## config.mk

```make
export PLATFORM = ihp-sg13g2
export DESIGN_NAME = parking_gate_controller
export DESIGN_NICKNAME = d
export VERILOG_FILES = /design/src/rtl/parking_gate_controller.sv
export SDC_FILE = /design/constraint.sdc
export NUM_CORES = 1
export LEC_CHECK = 0
export ABC_AREA = 1
export BUFFER_PORTS_ARGS = -buffer_cell sg13g2_buf_2
export CAP_MARGIN = 30
export CELL_PAD_IN_SITES_DETAIL_PLACEMENT = 1
export CELL_PAD_IN_SITES_GLOBAL_PLACEMENT = 1
export CORE_AREA = 17 17 80 83
export DETAILED_ROUTE_END_ITERATION = 8
export DIE_AREA = 0 0 97 100
export PLACE_DENSITY = 0.76
export SLEW_MARGIN = 20
export SYNTH_ARGS = -nofsm -noshare
export SYNTH_HDL_FRONTEND = slang
export SYNTH_SLANG_ARGS = --single-unit
```

## constraint.sdc

```tcl
create_clock -name clock -period 1.3 [get_ports clock]
set_clock_uncertainty 0.05 [all_clocks]
set_input_delay 0.13 -clock clock [delete_from_list [all_inputs] [get_ports clock]]
set_output_delay 0.13 -clock clock [all_outputs]
set_load 0.03 [all_outputs]
```

## src/rtl/parking_gate_controller.sv

```systemverilog
// parking_gate_controller: drives the parking barrier from the upstream access
// FSM state code and the lane sensors, and tracks lot occupancy.
// Optional feature macro: PARKING_LOCKOUT_EN. When it is defined, repeated
// wrong-password attempts lock out entry for LOCKOUT_CYCLES clocks.
module parking_gate_controller #(
  parameter int CAPACITY       = 8,
  parameter int CNT_W          = 4,
  parameter int OPEN_CYCLES    = 16,
  parameter int MAX_WRONG      = 3,
  parameter int LOCKOUT_CYCLES = 64
) (
  input  logic             clock,
  input  logic             reset,
  input  logic [2:0]       fsm_state,
  input  logic             back_sensor,
  input  logic             exit_sensor,
  output logic             gate_open,
  output logic [CNT_W-1:0] occupancy,
  output logic             full,
  output logic             reject,
  output logic             lockout
);

  typedef enum logic [1:0] {
    GATE_CLOSED   = 2'b00,
    GATE_OPEN_IN  = 2'b01,
    GATE_OPEN_OUT = 2'b10
  } gate_state_t;

  localparam logic [2:0]       ST_RIGHT    = 3'b010;
  localparam int               TMR_W       = (OPEN_CYCLES > 2) ? $clog2(OPEN_CYCLES) : 1;
  localparam logic [TMR_W-1:0] OPEN_LAST_C = TMR_W'(OPEN_CYCLES - 1);
  localparam logic [CNT_W-1:0] CAP_C       = CNT_W'(CAPACITY);

  // Reject parameter sets the counters cannot represent.
  if ((2 ** CNT_W) <= CAPACITY || OPEN_CYCLES < 2 || MAX_WRONG < 1 || LOCKOUT_CYCLES < 1) begin : g_bad_cfg
    $error("parking_gate_controller: invalid parameter set");
  end

  gate_state_t      state_r, state_nxt_s;
  logic [2:0]       prev_state_r;
  logic             entry_pend_r, pend_nxt_s;
  logic [TMR_W-1:0] timer_r, timer_nxt_s;
  logic [CNT_W-1:0] occupancy_r, occ_nxt_s;
  logic             gate_open_r, full_r, reject_r, reject_nxt_s;
  logic             grant_edge_s, entry_req_s, lockout_s;

  assign grant_edge_s = (fsm_state == ST_RIGHT) && (prev_state_r != ST_RIGHT);
  // A fresh grant is acted on in the same cycle so the barrier opens one clock after the edge.
  assign entry_req_s  = entry_pend_r | grant_edge_s;

  // Gate FSM next state, passage timer, occupancy update and reject decision.
  always_comb begin
    state_nxt_s  = state_r;
    timer_nxt_s  = timer_r;
    occ_nxt_s    = occupancy_r;
    pend_nxt_s   = entry_req_s;
    reject_nxt_s = 1'b0;
    case (state_r)
      GATE_CLOSED: begin
        if (entry_req_s && (occupancy_r < CAP_C) && !lockout_s) begin
          state_nxt_s = GATE_OPEN_IN;
          timer_nxt_s = '0;
          pend_nxt_s  = 1'b0;
        end else if (entry_req_s) begin
          reject_nxt_s = 1'b1;
          pend_nxt_s   = 1'b0;
        end else if (exit_sensor && (occupancy_r != '0)) begin
          state_nxt_s = GATE_OPEN_OUT;
          timer_nxt_s = '0;
          occ_nxt_s   = occupancy_r - CNT_W'(1);
        end else begin
          state_nxt_s = GATE_CLOSED;
        end
      end
      GATE_OPEN_IN: begin
        if (back_sensor) begin
          state_nxt_s = GATE_CLOSED;
          if (occupancy_r < CAP_C) begin
            occ_nxt_s = occupancy_r + CNT_W'(1);
          end else begin
            occ_nxt_s = occupancy_r;
          end
        end else if (timer_r == OPEN_LAST_C) begin
          // Car never passed the sensor: close without counting it.
          state_nxt_s = GATE_CLOSED;
        end else begin
          timer_nxt_s = timer_r + TMR_W'(1);
        end
      end
      GATE_OPEN_OUT: begin
        if (timer_r == OPEN_LAST_C) begin
          state_nxt_s = GATE_CLOSED;
        end else begin
          timer_nxt_s = timer_r + TMR_W'(1);
        end
      end
      default: begin
        state_nxt_s = GATE_CLOSED;
        timer_nxt_s = '0;
        pend_nxt_s  = 1'b0;
      end
    endcase
  end

  // Register gate state and all gate-related outputs.
  always_ff @(posedge clock or posedge reset) begin
    if (reset) begin
      state_r      <= GATE_CLOSED;
      prev_state_r <= 3'b000;
      entry_pend_r <= 1'b0;
      timer_r      <= '0;
      occupancy_r  <= '0;
      gate_open_r  <= 1'b0;
      full_r       <= 1'b0;
      reject_r     <= 1'b0;
    end else begin
      state_r      <= state_nxt_s;
      prev_state_r <= fsm_state;
      entry_pend_r <= pend_nxt_s;
      timer_r      <= timer_nxt_s;
      occupancy_r  <= occ_nxt_s;
      gate_open_r  <= (state_nxt_s != GATE_CLOSED);
      full_r       <= (occ_nxt_s == CAP_C);
      reject_r     <= reject_nxt_s;
    end
  end

  assign gate_open = gate_open_r;
  assign occupancy = occupancy_r;
  assign full      = full_r;
  assign reject    = reject_r;

`ifdef PARKING_LOCKOUT_EN
  localparam logic [2:0] ST_WRONG    = 3'b011;
  localparam int         WC_W        = ($clog2(MAX_WRONG + 1) < 2) ? 2 : $clog2(MAX_WRONG + 1);
  localparam int         LT_W        = (LOCKOUT_CYCLES > 2) ? $clog2(LOCKOUT_CYCLES) : 1;
  localparam logic [WC_W-1:0] WRONG_LAST_C = WC_W'(MAX_WRONG - 1);
  localparam logic [WC_W-1:0] WRONG_MAX_C  = WC_W'(MAX_WRONG);
  localparam logic [LT_W-1:0] LOCK_LAST_C  = LT_W'(LOCKOUT_CYCLES - 1);

  logic            wrong_edge_s;
  logic [WC_W-1:0] wrong_cnt_r, wrong_cnt_nxt_s;
  logic [LT_W-1:0] lock_tmr_r, lock_tmr_nxt_s;
  logic            lockout_r, lockout_nxt_s;

  assign wrong_edge_s = (fsm_state == ST_WRONG) && (prev_state_r != ST_WRONG);

  // Wrong-attempt counting and lockout timing; grants during lockout leave the count alone.
  always_comb begin
    wrong_cnt_nxt_s = wrong_cnt_r;
    lock_tmr_nxt_s  = lock_tmr_r;
    lockout_nxt_s   = lockout_r;
    if (lockout_r) begin
      if (lock_tmr_r == LOCK_LAST_C) begin
        lockout_nxt_s   = 1'b0;
        wrong_cnt_nxt_s = '0;
        lock_tmr_nxt_s  = '0;
      end else begin
        lock_tmr_nxt_s = lock_tmr_r + LT_W'(1);
      end
    end else if (grant_edge_s) begin
      wrong_cnt_nxt_s = '0;
    end else if (wrong_edge_s) begin
      if (wrong_cnt_r >= WRONG_LAST_C) begin
        wrong_cnt_nxt_s = WRONG_MAX_C;
        lockout_nxt_s   = 1'b1;
        lock_tmr_nxt_s  = '0;
      end else begin
        wrong_cnt_nxt_s = wrong_cnt_r + WC_W'(1);
      end
    end else begin
      wrong_cnt_nxt_s = wrong_cnt_r;
    end
  end

  // Register lockout state.
  always_ff @(posedge clock or posedge reset) begin
    if (reset) begin
      wrong_cnt_r <= '0;
      lock_tmr_r  <= '0;
      lockout_r   <= 1'b0;
    end else begin
      wrong_cnt_r <= wrong_cnt_nxt_s;
      lock_tmr_r  <= lock_tmr_nxt_s;
      lockout_r   <= lockout_nxt_s;
    end
  end

  assign lockout_s = lockout_r;
  assign lockout   = lockout_r;
`else
  assign lockout_s = 1'b0;
  assign lockout   = 1'b0;
`endif

endmodule

```

# After elaboration in Yosys (flattened, before gate mapping)

Cells that the tools add are included.

Add/subtract/negate cells: 3
Order comparisons: 1
Equal/unequal tests: 9
Muxes and demuxes: 22
Bitwise operators: 1
Reduce and logical (&&, ||, !) cells: 8

Operators with widths:

| cell                | count |
|---|---|
| $mux 4              | 10 |
| $pmux 4 s3          | 1 |
| $mux 2              | 5 |
| $add 4x1->4 const B | 2 |
| $eq 4x4->1 const B  | 2 |
| $pmux 4 s2          | 1 |
| $ne 3x3->1 const B  | 2 |
| $pmux 2 s3          | 1 |
| $lt 4x4->1 const B  | 1 |
| $mux 1              | 4 |
| $reduce_bool 4->1   | 1 |
| $sub 4x1->4 const B | 1 |
| $eq 3x2->1 const B  | 1 |
| $logic_and 1x1->1   | 3 |
| $ne 3x2->1 const B  | 1 |
| $reduce_and 3->1    | 1 |
| $eq 2x1->1 const B  | 1 |
| $eq 2x2->1 const B  | 1 |
| $logic_not 2->1     | 1 |
| $ne 2x2->1 const B  | 1 |
| $reduce_bool 2->1   | 1 |
| $reduce_or 2->1     | 1 |
| $or 1x1->1          | 1 |

Flip-flop bits (word level): 17
Input port bits: 7
Output and inout bits: 8
Logic and storage cells: 52

# Logic depth before layout (Yosys ltp)

Gate-level depths: netlist of run 1.

Depth after elaboration: 7
Gate-level depth with buffers: 11
Gate-level depth less buffers: 11

# Worst setup path before layout of run 1

No wires, ideal clock.

Path type: reg-to-reg
Start: reg occupancy_r[0] (netlist: occupancy[0])
End: reg full_r (netlist: full)
Library setup time: 119 ps
Data arrival time: 927 ps
Data required time: 1131 ps
Setup slack: 204 ps
Stages on the path, launching flop included: 11
Buffers on the path: 0
Clock period less this slack: 1096 ps
Path through: dfrbpq_1 -> nor2_2 -> nand2_1 -> nor2b_1 -> nor2b_2 -> nand3_1 -> nand2_1 -> nand2_2 -> nand2_2 -> nand2_2 -> nor2_2

Word-level cells in the longest chain between the ends: 7
Elaborated cells between the ends (all ways): 13
Classes of those cells: add/sub (2); order compare (1); eq/ne (1); mux (6); reduce/logical (3)

Ends and longest elaborated chain:

| element                                                             | line | source |
|---|---|---|
| from (decl)                                                         | 44   | `logic [CNT_W-1:0] occupancy_r, occ_nxt_s;` |
| from (signal assigned)                                              | 122  | `occupancy_r <= occ_nxt_s;` |
| parallel branches: the longest is 5 deep, another holds $sub 4x1->4 | n/a  |  |
| $pmux 4 s2 *                                                        | 59   | `case (state_r)` |
| $eq 4x4->1 *                                                        | 124  | `full_r <= (occ_nxt_s == CAP_C);` |
| to (signal assigned)                                                | 124  |  |
| to (decl)                                                           | 45   | `logic gate_open_r, full_r, reject_r, reject_nxt_s;` |

Every way passes the cells marked *.
A chain may end at the register's enable or synchronous reset.

# Worst setup path in the final report of run 1

Start: in fsm_state[0]
End: reg timer_r[3]

Word-level cells in the longest chain between the ends: 6
Elaborated cells between the ends (all ways): 9
Classes of those cells: eq/ne (3); mux (2); bitwise (1); reduce/logical (3)

Ends and longest elaborated chain:

| element                                                         | line | source |
|---|---|---|
| from (decl)                                                     | 14   | `input logic [2:0] fsm_state,` |
| $eq 3x2->1 *                                                    | 48   | `assign grant_edge_s = (fsm_state == ST_RIGHT) && (prev_state_r != ST_RIGHT);` |
| $logic_and 1x1->1 *                                             | 48   |  |
| $or 1x1->1 *                                                    | 50   | `assign entry_req_s = entry_pend_r \| grant_edge_s;` |
| $logic_and 1x1->1                                               | 61   | `if (entry_req_s && (occupancy_r < CAP_C) && !lockout_s) begin` |
| $ne 3x3->1 (no line) / $mux 4 (equally long branches)           | n/a  |  |
| $reduce_and 3->1 (no line) / $pmux 4 s3 (equally long branches) | n/a  |  |
| to (signal assigned)                                            | 121  | `timer_r <= timer_nxt_s;` |
| to (decl)                                                       | 43   | `logic [TMR_W-1:0] timer_r, timer_nxt_s;` |

Every way passes the cells marked *; elsewhere a longest branch is shown, timed or not.

==> results of run 1 <==
==> area by class of cell <==
cell class | count | share of cell area
clock buffer | 5 | 0.0233
clock inverter | 3 | 0.00837
sequential | 17 | 0.427
multi-input combinational | 74 | 0.358
timing repair buffer | 27 | 0.130
tie | 1 | 0.00372
inverter | 14 | 0.0493
==> logic make-up (layout without fill, tap and decap cells) <==
family | Yosys count | count (layout)
AO/OA/AOI/OAI | 13 | 13
XOR/XNOR | 1 | 1
buffers and inverters | 15 | 49
flip-flops | 17 | 17
other | 1 | 1
AND/OR/NAND/NOR | 60 | 60
==> power breakdown <==
part / internal (mW) / switching (mW)
sequential: 0.935 / 0.107
combinational: 0.275 / 0.427
clock: 0.0833 / 0.119
total: 1.29 / 0.653
==> stage by stage <==
stage,hold slack [ns],area (um2),instances
global placement,0.179,1770,123
detailed placement,0.183,1770,123
finish,0.116,1950,141
floorplan,0.112,1630,107
global route,0.0967,1950,141
CTS,0.108,1880,134
==> metal layers <==
metal,part of all wire,vias up,track usage
Metal1,-,420,-
Metal2,0.55,356,0.131
Metal5,0,-,0
Metal3,0.43,12,0.0706
Metal4,0.016,0,0
==> state kept, by name (all words and copies together) (netlist names) <==
name and flops:
state_r 2, prev_state_r 3, full 1, entry_pend_r 1, occupancy 4, timer_r 4
reject 1, gate_open 1
==> what timing repair did <==
item                                    CTS  global route
endpoints found under the hold margin     3             0
hold buffers                              3             0
setup buffers                             0             7
endpoints found under the setup margin    0             6
resized for setup                         0             4
==> placed cells by master (no fill, tap or decap) <==
cell	instances
nand4_1	2
nand2_1	19
a21o_1	1
nor2b_2	1
buf_2	18
dlygate4sd3_1	3
nand3_1	10
nand3b_1	1
inv_8	1
nand2_2	6
o21ai_1	7
a21oi_1	5
nand2b_1	3
inv_2	1
nor3_2	3
nor2_1	3
buf_1	10
tielo	1
xnor2_1	1
nor2_2	8
nor3_1	1
buf_4	1
inv_4	1
inv_1	14
dfrbpq_1	17
nor2b_1	3
==> final timing paths <==
| check | start | slack (ns) | cells past startpoint | to |
|---|---|---|---|---|
| min in group clock | back_sensor | 0.17 | 4 | state_r[0]$_DFF_PP0_ |
| max in group asynchronous | reset | 0.78 | 3 | timer_r[2]$_DFFE_PP0P_ |
| max | fsm_state[0] | 0.03 | 10 | timer_r[3]$_DFFE_PP0P_ |
| min reg2reg | timer_r[3]$_DFFE_PP0P_ | 0.26 | 2 | timer_r[3]$_DFFE_PP0P_ |
| max reg2reg | occupancy[0]$_DFF_PP0_ | 0.17 | 9 | timer_r[2]$_DFFE_PP0P_ |
| min | reset | 0.12 | 2 | prev_state_r[1]$_DFF_PP0_ |
==> flow_metrics.env, run 1 <==
export IMPL_avgSynthCellArea_um2=15.2
export IMPL_die_height_um=100
export IMPL_numCtsBuffers=5
export IMPL_synth_simple_gate_area_frac=0.337
export IMPL_ys_seq_area_frac=0.512
export IMPL_wl_metal3_um=1290
export IMPL_cts_sinks=17
export IMPL_io_pins=15
export IMPL_synth_fp_nets=114
export IMPL_layout_worst_path_cycle_share=0.975
export IMPL_clkSlewWorstSetupHoldPaths_ns=0.06
export IMPL_arrival_ns=1.28
export IMPL_crit_required_ns=1.31
export IMPL_max_freq_mhz=789
export IMPL_worstSkewPairLatency_ns=0.19
export IMPL_drv_slew=0
export IMPL_cpMostUsedCell="nor2_2"
export IMPL_regArea_um2=833
export IMPL_finalHoldViolCount=0
export IMPL_max_stage_delay_ns=0.36
export IMPL_drv_fanout=0
export IMPL_grt_ovfl_total=0
export IMPL_drc=0
export IMPL_syn_inst=107
export IMPL_antenna_found_initial=0
export IMPL_synthDistinctLibCells=23
export IMPL_synth_comb_area_leader="simple AND/OR/NAND/NOR gates"
export IMPL_vdd_ir_drop_worst_v=0.00653
export IMPL_start_util=0.431
export IMPL_drt_iter0_drc=57
export IMPL_insertedDiodeCount=0
export IMPL_root_buffer="buf_2"
export IMPL_post_synth_top_count_cell="nand2_1"
export IMPL_p_leak_nw=108
export IMPL_syn2layout_area_growth_pct=19.8
export IMPL_dp_hpwl_um=2320
export IMPL_num_nets_final=147
export IMPL_ys_flop_type="dfrbpq_1"
export IMPL_wl_per_cell_um=21.3
export IMPL_post_synth_top_area_cell="dfrbpq_1"
export IMPL_worst_slew_pin_slew_ns=0.232
export IMPL_cp_max_fo=6
export IMPL_finalPower_mw=1.95
export IMPL_status="finished clean"
export IMPL_taps=0
export IMPL_synth_warnings=1
export IMPL_pre_cts_ws_ns=0.169
export IMPL_synth_xor_xnor_area_share=0.00892
export IMPL_netlist_area_mm2=0.00163
export IMPL_h_tree_depth=2
export IMPL_maxCapViolCount=0
export IMPL_layout_drive_gt1_share=0.284
export IMPL_end_kind="register"
export IMPL_power_density_mw_per_mm2=998
export IMPL_fin_ws_ns=0.0319
export IMPL_cp_top_family="buffers and inverters"
export IMPL_cts_tree="built"
export IMPL_multi_input_area_um2=699
export IMPL_gp_congestion=0.454
export IMPL_firstDrtPassIters=4
export IMPL_wl_metal2_um=1660
export IMPL_via_per_inst=5.59
export IMPL_grt_pass1_vias=821
export IMPL_synth_compound_area_share=0.0747
export IMPL_ys_ff_latch=17
export IMPL_synthMuxAreaShare=0
export IMPL_grt_usage=0.0480
export IMPL_crit_path_top_delay_cell="dlygate4sd3_1"
export IMPL_crit_type="in2reg"
export IMPL_fp_dieW_um=97
export IMPL_wl_metal4_um=49
export IMPL_tns_ns=0
export IMPL_grt_pass1_wl_um=4900
export IMPL_routed_via_count=788
export IMPL_min_period_ns=1.27
export IMPL_worst_hold_path_type="in2async"
export IMPL_synth_common_cells="20 x nand2_1, 17 x dfrbpq_1, 11 x inv_1"
export IMPL_path_buf_inv=3
export IMPL_setup_viol=0
export IMPL_dieArea_mm2=0.00970
export IMPL_fp_row_count=16
export IMPL_crit_chain="dlygate4sd3_1, buf_2, nor2_2, nand2_2, nor2_2, nor2_2, o21ai_1, buf_1, nand3_1, a21oi_1"
export IMPL_maxSlewHeadroom=0.908
export IMPL_core_region_area_mm2=0.00377
export IMPL_portBuffers=13
export IMPL_wl_um=3000
export IMPL_nFillCells=277
export IMPL_synth_top_cells_by_area="dfrbpq_1 51%, nand2_1 8.9%, nand3_1 5.6%"
export IMPL_clock_path_buffers=2
export IMPL_fin_util=0.517
export IMPL_synth_top_area_frac=0.512
export IMPL_start_kind="primary input"
export IMPL_grt_max_degree=9
export IMPL_ant_nets=0
Note: power is estimated with default switching activity, not from simulation.
==> run 2, diff against run 1 <==
--- a/config.mk
+++ b/config.mk
@@ -6,9 +6,9 @@
 export NUM_CORES = 1
 export LEC_CHECK = 0
 export ABC_AREA = 1
-export BUFFER_PORTS_ARGS = -buffer_cell sg13g2_buf_2
+export BUFFER_PORTS_ARGS = -buffer_cell sg13g2_buf_1
 export CAP_MARGIN = 30
-export CELL_PAD_IN_SITES_DETAIL_PLACEMENT = 1
+export CELL_PAD_IN_SITES_DETAIL_PLACEMENT = 0
 export CELL_PAD_IN_SITES_GLOBAL_PLACEMENT = 1
 export CORE_AREA = 17 17 80 83
 export DETAILED_ROUTE_END_ITERATION = 8
==> run 2 against run 1 <==
Against the previous run: register-to-register slack got worse by 0.02 ns; routed wire length fell by 11%; first-iteration DRC count fell by 16%; hold slack improved by 0.011 ns; cell area fell by 2.5%; fmax rose by 0.28%; via count fell by 4.9%; sequential share of layout area rose by 1.1 points.
==> flow_metrics.env, run 2 (synthesis results as in run 1) <==
export IMPL_finalHoldViolCount=0
export IMPL_firstDrtPassIters=4
export IMPL_crit_cells=13
export IMPL_grt_max_degree=9
export IMPL_cp_top_family="buffers and inverters"
export IMPL_routed_via_count=749
export IMPL_fp_row_count=16
export IMPL_num_nets_final=143
export IMPL_worst_slew_pin_slew_ns=0.228
export IMPL_dp_hpwl_um=1940
export IMPL_core_region_area_mm2=0.00377
export IMPL_vdd_ir_drop_worst_v=0.00746
export IMPL_drc=0
export IMPL_crit_required_ns=1.32
export IMPL_crit_start="fsm_state[1]"
export IMPL_drv_fanout=0
export IMPL_antenna_found_initial=0
export IMPL_numCtsBuffers=5
export IMPL_cts_sinks=17
export IMPL_power_density_mw_per_mm2=1000
export IMPL_arrival_ns=1.29
export IMPL_taps=0
export IMPL_fp_dieW_um=97
export IMPL_via_per_inst=5.47
export IMPL_end_kind="register"
export IMPL_max_stage_delay_ns=0.36
export IMPL_maxSlewHeadroom=0.909
export IMPL_crit_type="in2reg"
export IMPL_status="finished clean"
export IMPL_place_area_mm2=0.00174
export IMPL_clock_path_buffers=2
export IMPL_max_freq_mhz=791
export IMPL_drv_slew=0
export IMPL_regArea_um2=833
export IMPL_final_common_cell="nand2_1"
export IMPL_min_period_ns=1.26
export IMPL_grt_pass1_wl_um=4510
export IMPL_final_area_mm2=0.00190
export IMPL_grt_ovfl_total=0
export IMPL_wl_um=2690
export IMPL_crit_path_top_delay_cell="dlygate4sd3_1"
export IMPL_dieArea_mm2=0.00970
export IMPL_layout_drive_gt1_share=0.197
export IMPL_gp_congestion=0.454
export IMPL_final_cell_mix="19 x nand2_1, 18 x buf_1, 17 x dfrbpq_1"
export IMPL_fin_util=0.504
export IMPL_layout_worst_path_cycle_share=0.973
export IMPL_start_kind="primary input"
export IMPL_portBuffers=13
export IMPL_crit_path_end="full$_DFF_PP0_"
export IMPL_wl_per_cell_um=19.6
export IMPL_cpMostUsedCell="nand2_2"
export IMPL_r2r_end="full$_DFF_PP0_"
export IMPL_maxCapViolCount=0
export IMPL_worst_hold_slack_ns=0.126
export IMPL_die_height_um=100
export IMPL_worstSkewPairLatency_ns=0.19
export IMPL_clkSlewWorstSetupHoldPaths_ns=0.06
export IMPL_cts_tree="built"
export IMPL_crit_chain="dlygate4sd3_1, buf_1, nand2_2, nor2_2, nor2_2, buf_4, nand3_1, buf_4, nand2_1, nand2_2, nand2_2, nand2_2, nor2_2"
export IMPL_drt_iter0_drc=48
export IMPL_ant_nets=0
export IMPL_insertedDiodeCount=0
export IMPL_grt_pass1_vias=803
export IMPL_setup_viol=0
export IMPL_start_util=0.431
export IMPL_syn2layout_area_growth_pct=16.8
export IMPL_path_buf_inv=4
export IMPL_regToRegSetupSlack_ns=0.15
export IMPL_io_pins=15
export IMPL_r2r_start="prev_state_r[1]$_DFF_PP0_"
export IMPL_grt_usage=0.0449
export IMPL_h_tree_depth=2
export IMPL_nFillCells=233
export IMPL_p_leak_nw=123
export IMPL_rr_worst_depth=12
export IMPL_worst_hold_path_type="in2async"
export IMPL_cp_max_fo=5
export IMPL_multi_input_area_um2=695
export IMPL_root_buffer="buf_2"
## run 2: changes by cell type in the layout (fill, tap and decap cells not counted), sizes merged
cell	previous run	this run
buf	29	25
## run 2: worst min-delay path by stage
stage | from | endpoint | slack, ns | cells past startpoint
2_1_floorplan | fsm_state[0] | prev_state_r[0]$_DFF_PP0_ | 0.11 | 0
3_3_place_gp | fsm_state[0] | prev_state_r[0]$_DFF_PP0_ | 0.19 | 1
3_5_place_dp | fsm_state[1] | prev_state_r[1]$_DFF_PP0_ | 0.19 | 1
4_1_cts | reset | occupancy[3]$_DFF_PP0_ | 0.12 | 2
5_1_grt | reset | occupancy[3]$_DFF_PP0_ | 0.11 | 2
6_report | reset | occupancy[3]$_DFF_PP0_ | 0.13 | 2
## run 2: metrics by stage
step           setup WS [ns]  std cells  power [mW]  TNS [ns]
2_1_floorplan          0.204        107        1.52         0
4_1_cts               0.0161        134        1.88         0
5_1_grt              -0.0120        137        2.05   -0.0120
3_3_place_gp           0.187        123        1.66         0
6_report              0.0354        137        1.91         0
3_5_place_dp           0.173        123        1.67         0
## run 2: repair_timing
item	CTS	global route
resized for setup	0	3
setup endpoints to repair	0	5
setup buffers	0	5
hold buffers	3	0
endpoints found under the hold margin	3	0
## run 2: layout make-up
type	instances	area share
flip-flops and latches	17	0.438
multi-input cells	74	0.365
repair buffers	23	0.110
inverters	14	0.0506
clock buffers	5	0.0239
clock inverters	3	0.00859
tie cells	1	0.00382
## run 2: routing by layer
| metal | GRT usage | share of wire | wire length [um] |
|---|---|---|---|
| Metal2 | 0.115 | 0.54 | 1440 |
| Metal5 | 0 | 0 | 0 |
| Metal3 | 0.0714 | 0.46 | 1220 |
| Metal4 | 0 | 0.0082 | 22 |
## run 2: where the power goes
part | switching, mW | internal [mW] | total, mW
Clock | 0.122 | 0.0833 | 0.205
Sequential | 0.101 | 0.935 | 1.04
Combinational | 0.407 | 0.261 | 0.668
